The PDK used here is ASAP7 with modified .lib files: the timing, capacitance and power values were changed, while the .lef, .gds and wire RC files are unchanged. All results below are for the modified .lib, and differ from what the original PDK gives.

**src/rtl/cis_frame_sequencer.sv**
```systemverilog
// Multi-frame acquisition sequencer: issues fixed-width integration triggers
// to the CIS pattern controller and follows its running status frame by frame.
module cis_frame_sequencer #(
    parameter int TRIG_WIDTH = 10,
    parameter int FRAME_W    = 16,
    parameter int EXP_W      = 24,
    parameter int TMO_W      = 24
) (
    input  logic               clk,
    input  logic               reset,
    input  logic               start,
    input  logic               abort,
    input  logic [FRAME_W-1:0] num_frames,
    input  logic [EXP_W-1:0]   exposure_cycles,
    input  logic [TMO_W-1:0]   timeout_cycles,
    input  logic               cis_running,
    input  logic               clear_err,
    output logic               integration,
    output logic               busy,
    output logic               frame_done,
    output logic               seq_done,
    output logic               aborted,
    output logic               timeout_err,
    output logic [FRAME_W-1:0] frame_count
);

    localparam int TC_W = $clog2(TRIG_WIDTH);
    localparam logic [TC_W-1:0] TRIG_LAST = TC_W'(TRIG_WIDTH - 1);

    typedef enum logic [2:0] {
        IDLE,
        TRIG,
        WAIT_RUN,
        WAIT_DONE,
        GAP
    } state_t;

    state_t             state_q, state_d;
    logic [TC_W-1:0]    trig_cnt_q, trig_cnt_d;
    logic               run_seen_q, run_seen_d;
    logic [EXP_W-1:0]   gap_cnt_q, gap_cnt_d;
    logic [EXP_W-1:0]   exp_q, exp_d;
    logic [TMO_W-1:0]   tmo_cnt_q, tmo_cnt_d;
    logic [TMO_W-1:0]   tmo_q, tmo_d;
    logic [FRAME_W-1:0] nfr_q, nfr_d;
    logic [FRAME_W-1:0] frame_count_q, frame_count_d;
    logic               integration_q, integration_d;
    logic               busy_q, busy_d;
    logic               frame_done_q, frame_done_d;
    logic               seq_done_q, seq_done_d;
    logic               aborted_q, aborted_d;
    logic               timeout_err_q, timeout_err_d;
    logic [FRAME_W-1:0] fcnt_inc;
    logic               tmo_hit;
    logic               tmo_set;

    always_comb begin
        fcnt_inc = (&frame_count_q) ? frame_count_q : frame_count_q + 1'b1;
        tmo_hit  = (tmo_q != '0) && (tmo_cnt_q == tmo_q - 1'b1);
    end

    always_comb begin
        state_d       = state_q;
        trig_cnt_d    = trig_cnt_q;
        run_seen_d    = run_seen_q;
        gap_cnt_d     = gap_cnt_q;
        exp_d         = exp_q;
        tmo_cnt_d     = tmo_cnt_q;
        tmo_d         = tmo_q;
        nfr_d         = nfr_q;
        frame_count_d = frame_count_q;
        frame_done_d  = 1'b0;
        seq_done_d    = 1'b0;
        aborted_d     = 1'b0;
        tmo_set       = 1'b0;
        if (abort && state_q != IDLE) begin
            state_d   = IDLE;
            aborted_d = 1'b1;
        end else begin
            unique case (state_q)
                IDLE: begin
                    if (start && !abort) begin
                        nfr_d         = num_frames;
                        exp_d         = exposure_cycles;
                        tmo_d         = timeout_cycles;
                        frame_count_d = '0;
                        if (num_frames == '0) begin
                            seq_done_d = 1'b1;
                        end else begin
                            state_d    = TRIG;
                            trig_cnt_d = '0;
                            run_seen_d = 1'b0;
                        end
                    end
                end
                TRIG: begin
                    run_seen_d = run_seen_q | cis_running;
                    if (trig_cnt_q == TRIG_LAST) begin
                        state_d   = run_seen_d ? WAIT_DONE : WAIT_RUN;
                        tmo_cnt_d = '0;
                    end else begin
                        trig_cnt_d = trig_cnt_q + 1'b1;
                    end
                end
                WAIT_RUN: begin
                    if (cis_running) begin
                        state_d   = WAIT_DONE;
                        tmo_cnt_d = '0;
                    end else if (tmo_hit) begin
                        state_d = IDLE;
                        tmo_set = 1'b1;
                    end else begin
                        tmo_cnt_d = tmo_cnt_q + 1'b1;
                    end
                end
                WAIT_DONE: begin
                    if (!cis_running) begin
                        frame_done_d  = 1'b1;
                        frame_count_d = fcnt_inc;
                        if (fcnt_inc == nfr_q) begin
                            seq_done_d = 1'b1;
                            state_d    = IDLE;
                        end else if (exp_q == '0) begin
                            state_d    = TRIG;
                            trig_cnt_d = '0;
                            run_seen_d = 1'b0;
                        end else begin
                            state_d   = GAP;
                            gap_cnt_d = '0;
                        end
                    end else if (tmo_hit) begin
                        state_d = IDLE;
                        tmo_set = 1'b1;
                    end else begin
                        tmo_cnt_d = tmo_cnt_q + 1'b1;
                    end
                end
                GAP: begin
                    if (gap_cnt_q == exp_q - 1'b1) begin
                        state_d    = TRIG;
                        trig_cnt_d = '0;
                        run_seen_d = 1'b0;
                    end else begin
                        gap_cnt_d = gap_cnt_q + 1'b1;
                    end
                end
                default: state_d = IDLE;
            endcase
        end
        // a timeout in the same cycle as clear_err must stay visible
        timeout_err_d = tmo_set | (timeout_err_q & ~clear_err);
        integration_d = (state_d == TRIG);
        busy_d        = (state_d != IDLE);
    end

    always_ff @(posedge clk or posedge reset) begin
        if (reset) begin
            state_q       <= IDLE;
            trig_cnt_q    <= '0;
            run_seen_q    <= 1'b0;
            gap_cnt_q     <= '0;
            exp_q         <= '0;
            tmo_cnt_q     <= '0;
            tmo_q         <= '0;
            nfr_q         <= '0;
            frame_count_q <= '0;
            integration_q <= 1'b0;
            busy_q        <= 1'b0;
            frame_done_q  <= 1'b0;
            seq_done_q    <= 1'b0;
            aborted_q     <= 1'b0;
            timeout_err_q <= 1'b0;
        end else begin
            state_q       <= state_d;
            trig_cnt_q    <= trig_cnt_d;
            run_seen_q    <= run_seen_d;
            gap_cnt_q     <= gap_cnt_d;
            exp_q         <= exp_d;
            tmo_cnt_q     <= tmo_cnt_d;
            tmo_q         <= tmo_d;
            nfr_q         <= nfr_d;
            frame_count_q <= frame_count_d;
            integration_q <= integration_d;
            busy_q        <= busy_d;
            frame_done_q  <= frame_done_d;
            seq_done_q    <= seq_done_d;
            aborted_q     <= aborted_d;
            timeout_err_q <= timeout_err_d;
        end
    end

    assign integration = integration_q;
    assign busy        = busy_q;
    assign frame_done  = frame_done_q;
    assign seq_done    = seq_done_q;
    assign aborted     = aborted_q;
    assign timeout_err = timeout_err_q;
    assign frame_count = frame_count_q;

endmodule
```
**config.mk**
```make
export PLATFORM = asap7
export DESIGN_NAME = cis_frame_sequencer
export DESIGN_NICKNAME = d
export VERILOG_FILES = /design/src/rtl/cis_frame_sequencer.sv
export SDC_FILE = /design/constraint.sdc
export NUM_CORES = 1
export LEC_CHECK = 0
export BUFFER_PORTS_ARGS = -buffer_cell BUFx2_ASAP7_75t_R
export CORE_MARGIN = 2
export CORE_UTILIZATION = 33
export CORNER = WC
export DETAILED_ROUTE_END_ITERATION = 16
export GPL_ROUTABILITY_DRIVEN = 0
export PLACE_DENSITY = 0.52
export SLEW_MARGIN = 25
export SYNTH_ARGS = -nofsm -noshare
export SYNTH_HDL_FRONTEND = slang
export SYNTH_SLANG_ARGS = --single-unit
export WC_NLDM_LIB_FILES = /design/modified/asap7sc7p5t_AO_RVT_SS_nldm_211120.lib /design/modified/asap7sc7p5t_INVBUF_RVT_SS_nldm_220122.lib /design/modified/asap7sc7p5t_OA_RVT_SS_nldm_211120.lib /design/modified/asap7sc7p5t_SIMPLE_RVT_SS_nldm_211120.lib /design/modified/asap7sc7p5t_SEQ_RVT_SS_nldm_220123.lib
```
**constraint.sdc**
```tcl
# times in ps, capacitances in fF
create_clock -name clk -period 920 [get_ports clk]
set_input_delay 46 -clock clk [delete_from_list [all_inputs] [get_ports clk]]
set_output_delay 46 -clock clk [all_outputs]
set_load 0.5 [all_outputs]
```
**asap7_excerpts/config.mk**
```make
# Some lines of asap7/config.mk
# A value set with ?= is a default, which the design's own settings replace.
export DONT_USE_CELLS          = *x1p*_ASAP7* *xp*_ASAP7*
export DONT_USE_CELLS          += SDF* ICG*
export IO_PLACER_H             ?= M4
export IO_PLACER_V             ?= M5
export PLACE_DENSITY ?= 0.60
export MIN_ROUTING_LAYER       ?= M2
export MIN_CLK_ROUTING_LAYER   ?= M4
export MAX_ROUTING_LAYER       ?= M7
```
**asap7_excerpts/tech.lef**
```lef
# Some lines of asap7/lef/asap7_tech_1x_201209.lef
LAYER M2
  TYPE ROUTING ;
  DIRECTION HORIZONTAL ;
  WIDTH 0.018 ;
  PITCH 0.045 0.036 ;
END M2
LAYER M3
  TYPE ROUTING ;
  DIRECTION VERTICAL ;
  PITCH 0.036 ;
  WIDTH 0.018 ;
END M3
LAYER M4
  TYPE ROUTING ;
  DIRECTION HORIZONTAL ;
  PITCH 0.048 ;
  WIDTH 0.024 ;
END M4
LAYER M5
  TYPE ROUTING ;
  DIRECTION VERTICAL ;
  PITCH 0.048 ;
  WIDTH 0.024 ;
END M5
LAYER M6
  TYPE ROUTING ;
  DIRECTION HORIZONTAL ;
  PITCH 0.064 ;
  WIDTH 0.032 ;
END M6
LAYER M7
  TYPE ROUTING ;
  DIRECTION VERTICAL ;
  PITCH 0.064 ;
  WIDTH 0.032 ;
  TYPE ROUTING ;
  DIRECTION VERTICAL ;
END M7
# Some lines of asap7/lef/asap7sc7p5t_28_R_1x_220121a.lef
SITE asap7sc7p5t
  CLASS CORE ;
  SIZE 0.054 BY 0.270 ;
END asap7sc7p5t
```
**asap7_excerpts/setRC.tcl**
```tcl
# Some lines of asap7/setRC.tcl
# Resistance in kohm and capacitance in fF, per um of wire. Final timing uses extracted values instead.
set_layer_rc -layer M2 -resistance 4.62311E-02 -capacitance 1.84542E-01
set_layer_rc -layer M3 -resistance 3.63251E-02 -capacitance 1.53955E-01
set_layer_rc -layer M4 -resistance 2.03083E-02 -capacitance 1.89434E-01
set_layer_rc -layer M5 -resistance 1.93005E-02 -capacitance 1.71593E-01
set_layer_rc -layer M6 -resistance 1.18619E-02 -capacitance 1.76146E-01
set_layer_rc -layer M7 -resistance 1.25311E-02 -capacitance 1.47030E-01
set_wire_rc -signal -resistance 3.23151E-02 -capacitance 1.73323E-01
set_wire_rc -clock -resistance 5.13971E-02 -capacitance 1.44549E-01
```
**asap7_excerpts/modified/cells.lib**
```liberty
/* Modified .lib (not the original ASAP7 values) */
/* Excerpt of the modified library that the flow read. It holds, for a selection of cell families,
   the type with the most instances after synthesis. Some cells of the worst setup path after
   synthesis are included. Delay tables are given for some arcs of that path, cut to the rows and
   columns near its slews and loads. Where several tables fit an arc's edges, the slowest sets its
   delay; tables that set no delay on this path are left out. The other tables are samples, cut to
   their first index points. All files have the units and conditions of the first. Everything else
   is left out. */
/* /design/modified/asap7sc7p5t_AO_RVT_SS_nldm_211120.lib (modified) */
library (asap7sc7p5t_AO_RVT_SS_nldm_211120) {
  delay_model : table_lookup;
  capacitive_load_unit (1,ff);
  leakage_power_unit : "1pW";
  time_unit : "1ps";
  voltage_unit : "1V";
  nom_voltage : 0.63;
  lu_table_template (delay_template_7x7_x1) {
    variable_1 : input_net_transition;
    variable_2 : total_output_net_capacitance;
  }
  cell (AO21x1_ASAP7_75t_R) {
    area : 0.08748;
    leakage_power () {
      value : 1021.16;
    }
    pin (Y) {
      direction : output;
      function : "(A1 * A2) + (B)";
    }
    pin (A1) {
      direction : input;
      capacitance : 0.607117;
    }
    pin (A2) {
      direction : input;
      capacitance : 0.623337;
    }
    pin (B) {
      direction : input;
      capacitance : 0.624386;
    }
  }
  cell (AOI22x1_ASAP7_75t_R) {
    area : 0.1458;
    pin (Y) {
      direction : output;
      function : "(!A1 * !B1) + (!A1 * !B2) + (!A2 * !B1) + (!A2 * !B2)";
      timing () {
        related_pin : "B2";
        timing_sense : negative_unate;
        timing_type : combinational;
        when : "(!A1 * A2 * B1)";
        cell_rise (delay_template_7x7_x1) {
          index_1 ("20, 40");
          index_2 ("5.76, 11.52");
          values ( \
            "42.6333, 71.4889", \
            "46.6004, 75.5276" \
          );
        }
      }
    }
    pin (A1) {
      direction : input;
      capacitance : 1.16543;
    }
    pin (A2) {
      direction : input;
      capacitance : 1.32407;
    }
    pin (B1) {
      direction : input;
      capacitance : 1.06333;
    }
    pin (B2) {
      direction : input;
      capacitance : 1.22525;
    }
  }
}
/* /design/modified/asap7sc7p5t_INVBUF_RVT_SS_nldm_220122.lib (modified) */
library (asap7sc7p5t_INVBUF_RVT_SS_nldm_211120) {
  lu_table_template (delay_template_7x7_x1) {
    variable_1 : input_net_transition;
    variable_2 : total_output_net_capacitance;
  }
  cell (BUFx2_ASAP7_75t_R) {
    area : 0.0729;
    leakage_power () {
      value : 2036.77;
    }
    pin (Y) {
      direction : output;
      function : "A";
    }
    pin (A) {
      direction : input;
      capacitance : 0.501435;
    }
  }
  cell (BUFx4f_ASAP7_75t_R) {
    area : 0.11664;
    pin (Y) {
      direction : output;
      function : "A";
      timing () {
        related_pin : "A";
        timing_sense : positive_unate;
        timing_type : combinational;
        cell_fall (delay_template_7x7_x1) {
          index_1 ("10, 20, 40");
          index_2 ("2.88, 5.76, 11.52");
          values ( \
            "26.7161, 31.09, 38.5914", \
            "30.203, 34.5703, 42.0712", \
            "36.8626, 41.2753, 48.7708" \
          );
        }
      }
    }
    pin (A) {
      direction : input;
      capacitance : 0.939126;
    }
  }
  cell (INVx1_ASAP7_75t_R) {
    area : 0.04374;
    leakage_power () {
      value : 707.158;
    }
    pin (Y) {
      direction : output;
      function : "!A";
    }
    pin (A) {
      direction : input;
      capacitance : 0.700307;
    }
  }
  cell (INVx4_ASAP7_75t_R) {
    area : 0.08748;
    pin (Y) {
      direction : output;
      function : "!A";
      timing () {
        related_pin : "A";
        timing_sense : negative_unate;
        timing_type : combinational;
        cell_fall (delay_template_7x7_x1) {
          index_1 ("40, 80, 160");
          index_2 ("5.76, 11.52, 23.04");
          values ( \
            "23.6761, 32.5921, 47.0184", \
            "32.1894, 44.7195, 62.7907", \
            "43.6602, 61.1535, 86.8025" \
          );
        }
      }
    }
    pin (A) {
      direction : input;
      capacitance : 2.62684;
    }
  }
}
/* /design/modified/asap7sc7p5t_OA_RVT_SS_nldm_211120.lib (modified) */
library (asap7sc7p5t_OA_RVT_SS_nldm_211120) {
  lu_table_template (delay_template_7x7_x1) {
    variable_1 : input_net_transition;
    variable_2 : total_output_net_capacitance;
  }
  power_lut_template (power_template_7x7_x1) {
    variable_1 : input_transition_time;
    variable_2 : total_output_net_capacitance;
  }
  cell (OA21x2_ASAP7_75t_R) {
    area : 0.10206;
    leakage_power () {
      value : 2221.16;
    }
    pin (Y) {
      direction : output;
      function : "(A1 * B) + (A2 * B)";
      timing () {
        related_pin : "A1";
        timing_sense : positive_unate;
        timing_type : combinational;
        cell_rise (delay_template_7x7_x1) {
          index_1 ("5, 10");
          index_2 ("1.44, 2.88");
          values ( \
            "22.346, 26.6396", \
            "23.479, 27.7786" \
          );
        }
      }
      internal_power () {
        related_pin : "B";
        when : "(!A1 * A2)";
        rise_power (power_template_7x7_x1) {
          index_1 ("5, 10");
          index_2 ("1.44, 2.88");
          values ( \
            "0.119759, 0.12502", \
            "0.118083, 0.123159" \
          );
        }
      }
    }
    pin (A1) {
      direction : input;
      capacitance : 0.595086;
    }
    pin (A2) {
      direction : input;
      capacitance : 0.629792;
    }
    pin (B) {
      direction : input;
      capacitance : 0.616665;
    }
  }
}
/* /design/modified/asap7sc7p5t_SIMPLE_RVT_SS_nldm_211120.lib (modified) */
library (asap7sc7p5t_SIMPLE_RVT_SS_nldm_211120) {
  lu_table_template (delay_template_7x7_x1) {
    variable_1 : input_net_transition;
    variable_2 : total_output_net_capacitance;
  }
  power_lut_template (power_template_7x7_x1) {
    variable_1 : input_transition_time;
    variable_2 : total_output_net_capacitance;
  }
  cell (AND3x1_ASAP7_75t_R) {
    area : 0.08748;
    leakage_power () {
      value : 1477.64;
    }
    pin (Y) {
      direction : output;
      function : "(A * B * C)";
    }
    pin (A) {
      direction : input;
      capacitance : 0.674862;
    }
    pin (B) {
      direction : input;
      capacitance : 0.628694;
    }
    pin (C) {
      direction : input;
      capacitance : 0.627722;
    }
  }
  cell (AND3x2_ASAP7_75t_R) {
    area : 0.10206;
    pin (Y) {
      direction : output;
      function : "(A * B * C)";
      timing () {
        related_pin : "B";
        timing_sense : positive_unate;
        timing_type : combinational;
        cell_fall (delay_template_7x7_x1) {
          index_1 ("40, 80");
          index_2 ("1.44, 2.88");
          values ( \
            "29.562, 33.076", \
            "37.6954, 41.4489" \
          );
        }
      }
    }
    pin (A) {
      direction : input;
      capacitance : 0.674124;
    }
    pin (B) {
      direction : input;
      capacitance : 0.626663;
    }
    pin (C) {
      direction : input;
      capacitance : 0.666933;
    }
  }
  cell (NAND2x1_ASAP7_75t_R) {
    area : 0.08748;
    leakage_power () {
      value : 693.532;
    }
    pin (Y) {
      direction : output;
      function : "(!A) + (!B)";
      timing () {
        related_pin : "B";
        timing_sense : negative_unate;
        timing_type : combinational;
        cell_rise (delay_template_7x7_x1) {
          index_1 ("20, 40");
          index_2 ("0.72, 1.44, 2.88");
          values ( \
            "23.8653, 30.3548, 43.339", \
            "31.4235, 39.9673, 53.3426" \
          );
        }
      }
      internal_power () {
        related_pin : "B";
        rise_power (power_template_7x7_x1) {
          index_1 ("5, 10");
          index_2 ("0.72, 1.44, 2.88");
          values ( \
            "0.139351, 0.143709, 0.14688", \
            "0.133628, 0.139085, 0.142865" \
          );
        }
      }
    }
    pin (A) {
      direction : input;
      capacitance : 1.3781;
    }
    pin (B) {
      direction : input;
      capacitance : 1.37742;
    }
  }
  cell (NOR2x1_ASAP7_75t_R) {
    area : 0.08748;
    leakage_power () {
      value : 825.043;
    }
    pin (Y) {
      direction : output;
      function : "(!A * !B)";
      timing () {
        related_pin : "A";
        timing_sense : negative_unate;
        timing_type : combinational;
        cell_rise (delay_template_7x7_x1) {
          index_1 ("5, 10");
          index_2 ("0.72, 1.44");
          values ( \
            "16.0364, 21.384", \
            "17.9133, 23.3006" \
          );
        }
      }
    }
    pin (A) {
      direction : input;
      capacitance : 1.34449;
    }
    pin (B) {
      direction : input;
      capacitance : 1.36659;
    }
  }
  cell (OR3x1_ASAP7_75t_R) {
    area : 0.08748;
    leakage_power () {
      value : 865.253;
    }
    pin (Y) {
      direction : output;
      function : "(A) + (B) + (C)";
    }
    pin (A) {
      direction : input;
      capacitance : 0.67549;
    }
    pin (B) {
      direction : input;
      capacitance : 0.628411;
    }
    pin (C) {
      direction : input;
      capacitance : 0.629052;
    }
  }
  cell (OR4x1_ASAP7_75t_R) {
    area : 0.10206;
    pin (Y) {
      direction : output;
      function : "(A) + (B) + (C) + (D)";
      timing () {
        related_pin : "B";
        timing_sense : positive_unate;
        timing_type : combinational;
        cell_fall (delay_template_7x7_x1) {
          index_1 ("20, 40");
          index_2 ("0.72, 1.44");
          values ( \
            "43.3095, 48.1791", \
            "46.3897, 51.25" \
          );
        }
      }
    }
    pin (A) {
      direction : input;
      capacitance : 0.681405;
    }
    pin (B) {
      direction : input;
      capacitance : 0.627152;
    }
    pin (C) {
      direction : input;
      capacitance : 0.622199;
    }
    pin (D) {
      direction : input;
      capacitance : 0.645684;
    }
  }
  cell (TIEHIx1_ASAP7_75t_R) {
    area : 0.04374;
    leakage_power () {
      value : 0.643256;
    }
    pin (H) {
      direction : output;
      function : "1";
    }
  }
  cell (XNOR2x1_ASAP7_75t_R) {
    area : 0.17496;
    pin (Y) {
      direction : output;
      function : "(A * B) + (!A * !B)";
      timing () {
        related_pin : "B";
        timing_sense : negative_unate;
        timing_type : combinational;
        when : "!A";
        cell_rise (delay_template_7x7_x1) {
          index_1 ("10, 20, 40");
          index_2 ("0.72, 1.44");
          values ( \
            "17.8319, 23.0753", \
            "20.6612, 25.9048", \
            "25.176, 31.2202" \
          );
        }
      }
    }
    pin (A) {
      direction : input;
      capacitance : 1.53241;
    }
    pin (B) {
      direction : input;
      capacitance : 1.54211;
    }
  }
  cell (XNOR2x2_ASAP7_75t_R) {
    area : 0.16038;
    leakage_power () {
      value : 2623.97;
    }
    pin (Y) {
      direction : output;
      function : "(A * B) + (!A * !B)";
    }
    pin (A) {
      direction : input;
      capacitance : 0.99241;
    }
    pin (B) {
      direction : input;
      capacitance : 0.94467;
    }
  }
}
/* /design/modified/asap7sc7p5t_SEQ_RVT_SS_nldm_220123.lib (modified) */
library (asap7sc7p5t_SEQ_RVT_SS_nldm_220123) {
  lu_table_template (delay_template_7x7) {
    variable_1 : input_net_transition;
    variable_2 : total_output_net_capacitance;
  }
  power_lut_template (passive_power_template_7x1) {
    variable_1 : input_transition_time;
  }
  cell (DFFASRHQNx1_ASAP7_75t_R) {
    area : 0.37908;
    leakage_power () {
      value : 2162.37;
    }
    pin (QN) {
      direction : output;
      function : "IQN";
      timing () {
        related_pin : "CLK";
        timing_sense : non_unate;
        timing_type : rising_edge;
        cell_fall (delay_template_7x7) {
          index_1 ("5, 10");
          index_2 ("0.72, 1.44, 2.88");
          values ( \
            "81.1488, 90.5954, 104.933", \
            "82.9992, 92.4671, 106.808" \
          );
        }
      }
    }
    pin (CLK) {
      direction : input;
      capacitance : 0.607575;
      internal_power () {
        when : "(!D * !RESETN * !SETN * !QN)";
        rise_power (passive_power_template_7x1) {
          index_1 ("5, 10");
          values ( \
            "0.256844, 0.254942" \
          );
        }
      }
    }
    pin (D) {
      direction : input;
      capacitance : 0.738935;
    }
    pin (RESETN) {
      direction : input;
      capacitance : 0.985635;
    }
    pin (SETN) {
      direction : input;
      capacitance : 1.43697;
    }
    ff (IQN,IQNN) {
      clear : "!SETN";
      clocked_on : "CLK";
      next_state : "!D";
      preset : "!RESETN";
    }
  }
}
```
The following results are with the modified .lib, not the original.
## Word-level counts from Yosys, hierarchy flattened

Cells that the tools add are included.

- Equality and inequality tests: 20
- Add/subtract/negate cells: 6
- Multiplexer cells: 56
- Reduce and logical (&&, ||, !) cells: 21
- Bitwise operators: 5

Operator list:

| kind | count |
|---|---|
| 24-bit two-way mux | 8 |
| 24-bit one-hot mux with 3 select lines | 1 |
| 24-bit by 1-bit adder with 24-bit output (second input constant) | 2 |
| 24-bit == test | 2 |
| 16-bit two-way mux | 3 |
| 24-bit one-hot mux with 2 select lines | 1 |
| 24-bit by 1-bit subtractor with 24-bit output (second input constant) | 2 |
| 16-bit one-hot mux with 2 select lines | 1 |
| 3-bit two-way mux | 10 |
| 4-bit two-way mux | 7 |
| 24-bit logical NOT | 1 |
| 24-bit nonzero test | 1 |
| 2-bit inequality test (second input constant) | 11 |
| 1-bit two-way mux | 20 |
| 16-bit by 1-bit adder with 16-bit output (second input constant) | 1 |
| 16-bit == test | 1 |
| 16-bit logical NOT | 1 |
| 4-bit one-hot mux with 4 select lines | 1 |
| 16-bit AND reduction | 1 |
| 3-bit one-hot mux with 5 select lines | 1 |
| 9-bit AND reduction | 1 |
| 3-bit nonzero test | 3 |
| 4-bit AND reduction | 2 |
| 8-bit AND reduction | 1 |
| other kinds (17) | 25 |

- Bits of input ports: 70
- Register bits after elaboration: 142
- Word-level logic and storage cells: 123
- Output and inout bits: 22

## Longest topological paths before layout

- Depth after elaboration: 8
- Gate-level depth with buffers: 14
- Depth with buffers taken out: 11

## Worst setup path before layout

Ideal clock, no wire load.

- Kind: register -> register
- Start point: register frame_count_q[9], in the netlist frame_count[9]
- End point: register gap_cnt_q[21]
- Data required time: 886.8 ps
- Path buffers: 3
- Data arrival time: 668.8 ps
- Clock period less this slack: 702.0 ps
- Library setup time: 33.2 ps
- Cell stages (with the launch flop): 15
- Slack: 218.0 ps
- Cell sequence: DFFASRHQNx1 > BUFx4f > OR4x1 > BUFx4f > OR3x1 > BUFx3 > OR4x1 > NAND2x1 > XOR2x2 > OR5x2 > AOI22x1 > INVx4 > AND3x2 > XNOR2x1 > AND2x4

- Longest elaborated chain between the ends: 5
- Elaborated cells between the ends (all ways): 6
- Those cells by class: add/sub: 1; eq/ne: 2; mux: 1; reduce/logical: 2

Ends and longest elaborated chain:

| element | line | source |
|---|---|---|
| start, declared | 46 | `logic [FRAME_W-1:0] frame_count_q, frame_count_d;` |
| start signal, assigned | 182 | `frame_count_q <= frame_count_d;` |
| 16-bit by 1-bit adder with 16-bit output or 16-bit AND reduction (tied branches) | 58 | `fcnt_inc = (&frame_count_q) ? frame_count_q : frame_count_q + 1'b1;` |
| 16-bit two-way mux * | 58 |  |
| 16-bit == test * | 120 | `if (fcnt_inc == nfr_q) begin` |
| 2-bit inequality test (no line) * | n/a |  |
| 6-bit AND reduction (no line) * | n/a |  |
| end signal, assigned | 177 | `gap_cnt_q <= gap_cnt_d;` |
| end, declared | 41 | `logic [EXP_W-1:0] gap_cnt_q, gap_cnt_d;` |

Mark *: on every way between the ends. The rest lies on a longest branch, timed or not.
A chain may end at the register's enable or synchronous reset.

## Worst setup path after layout

- Start point: register frame_count_q[6], in the netlist frame_count[6]
- End point: register gap_cnt_q[8]

The elaborated chain is that of the path after synthesis.

## Cells and area after synthesis, for the excerpt's cell types

Cells by type:

| cell | count | area (um^2) |
|---|---|---|
| DFFASRHQNx1 | 142 | 53.829 |
| NAND2x1 | 107 | 9.360 |
| OA21x2 | 86 | 8.777 |
| INVx1 | 74 | 3.237 |
| BUFx2 | 61 | 4.447 |
| OR3x1 | 53 | 4.636 |
| XNOR2x2 | 45 | 7.217 |
| AND3x1 | 44 | 3.849 |
| AO21x1 | 42 | 3.674 |
| OR4x1 | 30 | 3.062 |
| NOR2x1 | 17 | 1.487 |
| BUFx4f | 6 | 0.700 |
| AOI22x1 | 3 | 0.437 |
| XNOR2x1 | 2 | 0.350 |
| AND3x2 | 1 | 0.102 |
| INVx4 | 1 | 0.087 |
| TIEHIx1 | 1 | 0.044 |
| types not in the excerpt (27) | 275 | 33.869 |
| total | 990 | 139.166 |

## Cell delays on the worst setup path before layout

Ideal clock, no wire load.

- Kind: register -> register
- Clock arrival at the launching flip-flop: 0.0 ps

Arcs:

| cell | pins | edges | slew at the input (ps) | fanout | load (fF) | cell delay (ps) |
|---|---|---|---|---|---|---|
| DFFASRHQNx1 | CLK to QN | rise to fall | 0.0 | 1 | 0.94 | 82.2 |
| BUFx4f | A to Y | fall to fall | 38.4 | 9 | 5.43 | 40.2 |
| OR4x1 | B to Y | fall to fall | 20.4 | 1 | 0.94 | 44.8 |
| BUFx4f | A to Y | fall to fall | 19.6 | 10 | 8.60 | 38.1 |
| OR3x1 | A to Y | fall to fall | 27.3 | 1 | 0.58 | 34.0 |
| BUFx3 | A to Y | fall to fall | 13.5 | 7 | 6.48 | 36.5 |
| OR4x1 | D to Y | fall to fall | 27.6 | 2 | 1.88 | 54.2 |
| NAND2x1 | B to Y | fall to rise | 27.2 | 1 | 0.99 | 29.3 |
| XOR2x2 | B to Y | rise to fall | 38.3 | 1 | 0.58 | 49.6 |
| OR5x2 | E to Y | fall to fall | 16.9 | 5 | 4.28 | 79.7 |
| AOI22x1 | B2 to Y | fall to rise | 37.6 | 10 | 8.67 | 60.7 |
| INVx4 | A to Y | rise to fall | 111.9 | 9 | 6.29 | 38.1 |
| AND3x2 | B to Y | fall to fall | 41.8 | 2 | 2.17 | 31.7 |
| XNOR2x1 | B to Y | fall to rise | 14.0 | 1 | 1.12 | 21.9 |
| AND2x4 | B to Y | rise to rise | 46.2 | 1 | 0.74 | 27.7 |

- Data arrival time: 668.8 ps
- Data required time: 886.8 ps
- Slack: 218.0 ps

The following results are with the modified .lib, not the original.
==> impl_summary.log <==
INFO  metric initial_core_util = between 30% and 40%
INFO  metric dp_slack = between 100 and 150 ps
INFO  metric syn-instance-count = between 900 and 1000
INFO  metric final-max-slew-violation-count = 0
INFO  metric power_frac_clock = about a fifth
INFO  metric cell_types_occupying_the_most_area_after_synthesis = DFFASRHQNx1_ASAP7_75t_R (39%), NAND2x1_ASAP7_75t_R (6.7%), OA21x2_ASAP7_75t_R (6.3%)
INFO  metric initialDrtViolationCount = 252
INFO  metric top_level_ports = 92
INFO  metric worst-path-max-fanout = 14
INFO  metric run_status = finished clean
INFO  metric vdd_drop_max = between 0.001 and 0.0015 V
INFO  metric cell_rows = 75
INFO  metric drt-total-wl = ~3300 um
INFO  metric y_dimension_of_the_die = about 25 um
INFO  metric grt_usage = 6.575%
INFO  metric drive_gt1_share = ~43%
INFO  metric tightestPinTransition = ~220 ps
INFO  metric cts.sinks = roughly 140
INFO  metric timing.max_slew.rel_slack = between 30% and 40%
INFO  metric synth_warnings = 1
INFO  metric postRouteAntennaNets = 0
INFO  metric timing.final.hold_violations = 0
INFO  metric nNetsFinal = around 1500
INFO  metric dieWidth = about 25 um
INFO  metric cts.repair_timing.setup_buffer_count = 0
INFO  metric grt_setup_unrepaired = no
INFO  metric wire_length_of_the_first_global_routing_pass = between 5000 and 6000 um
INFO  metric final_period_minus_worst_setup_slack = between 800 and 900 ps
INFO  metric synthDominantCellAreaShare = around two fifths
INFO  metric routed_wire_length_per_instance = 2.091 um
INFO  metric grt.overflow.total = 0
INFO  metric power.switching_fraction = between 30% and 40%
INFO  metric cts-htree-levels = 4
INFO  metric fin_crit_sh = roughly nine tenths
INFO  metric grt_max_degree = between 60 and 70
INFO  metric critical_path_class = reg2reg
INFO  metric num_antenna_cells = 0
INFO  metric cp_data_required_time = roughly 1000 ps
INFO  metric port_buffers = 91
INFO  metric synth.distinct_cells = 44
INFO  metric core_area = 414.4 um2
INFO  metric power_frac_comb = around 44%
INFO  metric start_kind = flip-flop
INFO  metric dr.pass1.iters = 4
INFO  metric die_area = around 600 um2
INFO  metric cts_tree = done
INFO  metric dp_hpwl = 2352 um
INFO  metric cts_inserted_buffers = 17
INFO  metric setup_viol = 0
INFO  metric arrival = slightly above 900 ps
INFO  metric timing.final.ws_setup = just over 100 ps
INFO  metric clk_root_buffer_cell = BUFx4_ASAP7_75t_R
INFO  metric hp-class = in2reg
INFO  metric leakage_power = approximately 1500 nW
INFO  metric cts_max_path_buffers = 2
INFO  metric worst_skew_pair.late_latency = approximately 130 ps
INFO  metric rr_worst_depth = 11
INFO  metric max_freq = approximately 1200 MHz
INFO  metric synth_area = 139.2 um2
INFO  metric synth.largest_area_cell = DFFASRHQNx1_ASAP7_75t_R
INFO  metric detailroute.via_count = around 11000
INFO  metric min_path_cells = 6
INFO  metric setup_total_negative_slack = 0 ps
INFO  metric critPathCaptureType = flip-flop
INFO  metric path_clk_slew = ~28 ps
INFO  metric avgViaCountPerCell = roughly 7
INFO  metric area_delta_synth_final = 25.18%
INFO  metric power_density = around 4500 nW/um2
INFO  metric p_sw = 0.0002861 W
INFO  metric drv.max_cap_violation_count = 0
INFO  metric first_global_vias = a little under 10000
INFO  metric post-route-drc-count = 0
INFO  metric ys_ff_latch = 142
INFO  metric cell_internal_pwr = between 0.0004 and 0.0005 W
INFO  metric synth_area_per_cell = 0.1406 um2
INFO  metric power_frac_seq = 37.1%
INFO  metric fin_worst_skew = 9.748 ps
INFO  metric seq_area_frac_synth = between 30% and 40%
[kinds of logic (layout without fill, tap and decap cells)]
kind of cell,count (synthesis),after routing,synth area share (%)
buffers and inverters,155,438,7.072
AO/OA/AOI/OAI,216,216,17.23
AND/OR/NAND/NOR,389,389,26.89
flip-flops,142,142,38.68
other,1,142,0.03143
XOR/XNOR,87,87,10.09
[state kept, by name, summed over array words and instances (netlist names), 3 cells and up]
signal and count:
exp_q 24, gap_cnt_q 24, tmo_cnt_q 24, tmo_q 24, frame_count 16, nfr_q 16
trig_cnt_q 4, state_q 3
[stage by stage]
stage	hold WS, ps	power (W)	std cells	area (um2)	util (%)
2_1_floorplan	52.56	0.0005660	1131	145.3	-
3_3_place_gp	76.64	0.0005929	1317	151.9	36.65
3_5_place_dp	76.81	0.0005940	1319	152.1	36.70
4_1_cts	0.003719	0.0007849	1554	172.3	41.57
5_1_grt	0.2474	0.0008136	1564	174.2	42.03
6_report	12.71	0.0007851	1564	174.2	42.03
[synthesized netlist by cell type (all sizes together)]
library cell	number
AND2	28
AND5	20
XOR2	40
AO21	42
OAI22	6
AND3	45
INV	75
OR5	15
NOR2	18
OA21	86
AOI211	5
OA211	14
AOI21	12
NAND2	107
AND4	33
AO32	8
NAND3	14
AO33	1
BUF	80
OA22	1
OR2	22
AO211	1
AO31	3
AO221	2
AO22	2
DFFASRHQN	142
OR4	30
XNOR2	47
OA31	1
TIEHI	1
AOI22	3
OAI21	29
OR3	53
NOR3	4
[metal layers]
layer | wire [um] | part of all wire [%] | global-route usage, % | vias up
M1 | - | - | - | 4117
M2 | 1441 | 44 | 16.01 | 6065
M3 | 1503 | 46 | 11.92 | 449
M4 | 236 | 7.2 | 2.488 | 77
M5 | 89 | 2.7 | 1.904 | 0
M6 | 0 | 0 | 0 | 0
M7 | 0 | 0 | 0 | -
[timing repair]
item	in CTS	in global routing
endpoints found under the hold margin	121	27
resized for setup	0	0
hold buffers	203	4
[worst paths after layout]
path                                start              to  slack (ps)
setup / recovery           frame_count[6]    gap_cnt_q[8]         101
hold / removal                  clear_err     timeout_err          13
setup reg to reg           frame_count[6]    gap_cnt_q[8]         101
hold reg to reg            frame_count[3]  frame_count[3]          90
max in group asynchronous           reset   gap_cnt_q[16]         633
min in group asynchronous           reset       tmo_q[21]          27
[worst max-delay path, stage by stage (launching register included)]
cell and delay (ps):
DFFASRHQNx1_ASAP7_75t_R 130, OR4x1_ASAP7_75t_R 93, OR4x1_ASAP7_75t_R 97, AO21x1_ASAP7_75t_R 40, AO221x1_ASAP7_75t_R 36, OR5x1_ASAP7_75t_R 55
OR5x2_ASAP7_75t_R 73, AOI22x1_ASAP7_75t_R 90, BUFx2_ASAP7_75t_R 75, OR3x1_ASAP7_75t_R 31, XOR2x2_ASAP7_75t_R 39, AND2x2_ASAP7_75t_R 24
[power by group through the flow]
stage	sequential [W]	clock, W	combinational, W
2_1_floorplan	0.000265	0	0.000301
3_3_place_gp	0.000296	0	0.000297
3_5_place_dp	0.000296	0	0.000298
4_1_cts	0.000292	0.000154	0.000339
5_1_grt	0.000297	0.000159	0.000357
6_report	0.000292	0.000151	0.000342
[cells in the final DEF (no fill, tap or decap), types with 17 or more instances in the layout]
cell type                instances
NAND2x1_ASAP7_75t_R            107
AO21x1_ASAP7_75t_R              42
AND4x1_ASAP7_75t_R              33
OR2x2_ASAP7_75t_R               22
AND5x1_ASAP7_75t_R              20
AND2x2_ASAP7_75t_R              27
XNOR2x2_ASAP7_75t_R             45
AND3x1_ASAP7_75t_R              44
OA21x2_ASAP7_75t_R              86
XOR2x2_ASAP7_75t_R              36
DFFASRHQNx1_ASAP7_75t_R        142
BUFx10_ASAP7_75t_R              21
BUFx2_ASAP7_75t_R              320
OR4x1_ASAP7_75t_R               30
OAI21x1_ASAP7_75t_R             29
OR3x1_ASAP7_75t_R               53
TIEHIx1_ASAP7_75t_R            142
INVx1_ASAP7_75t_R               73
NOR2x1_ASAP7_75t_R              17
[area by class of cell]
type | instances | area (um2)
multi-input cells | 692 | 75.45
inverters | 75 | 3.397
well taps | 150 | 4.374
flip-flops and latches | 142 | 53.83
clock inverters | 12 | 1.414
repair buffers | 331 | 25.54
clock buffers | 20 | 3.980
fillers | 2153 | 240.2
tie cells | 142 | 6.211
(Power assumes the default switching activity.)
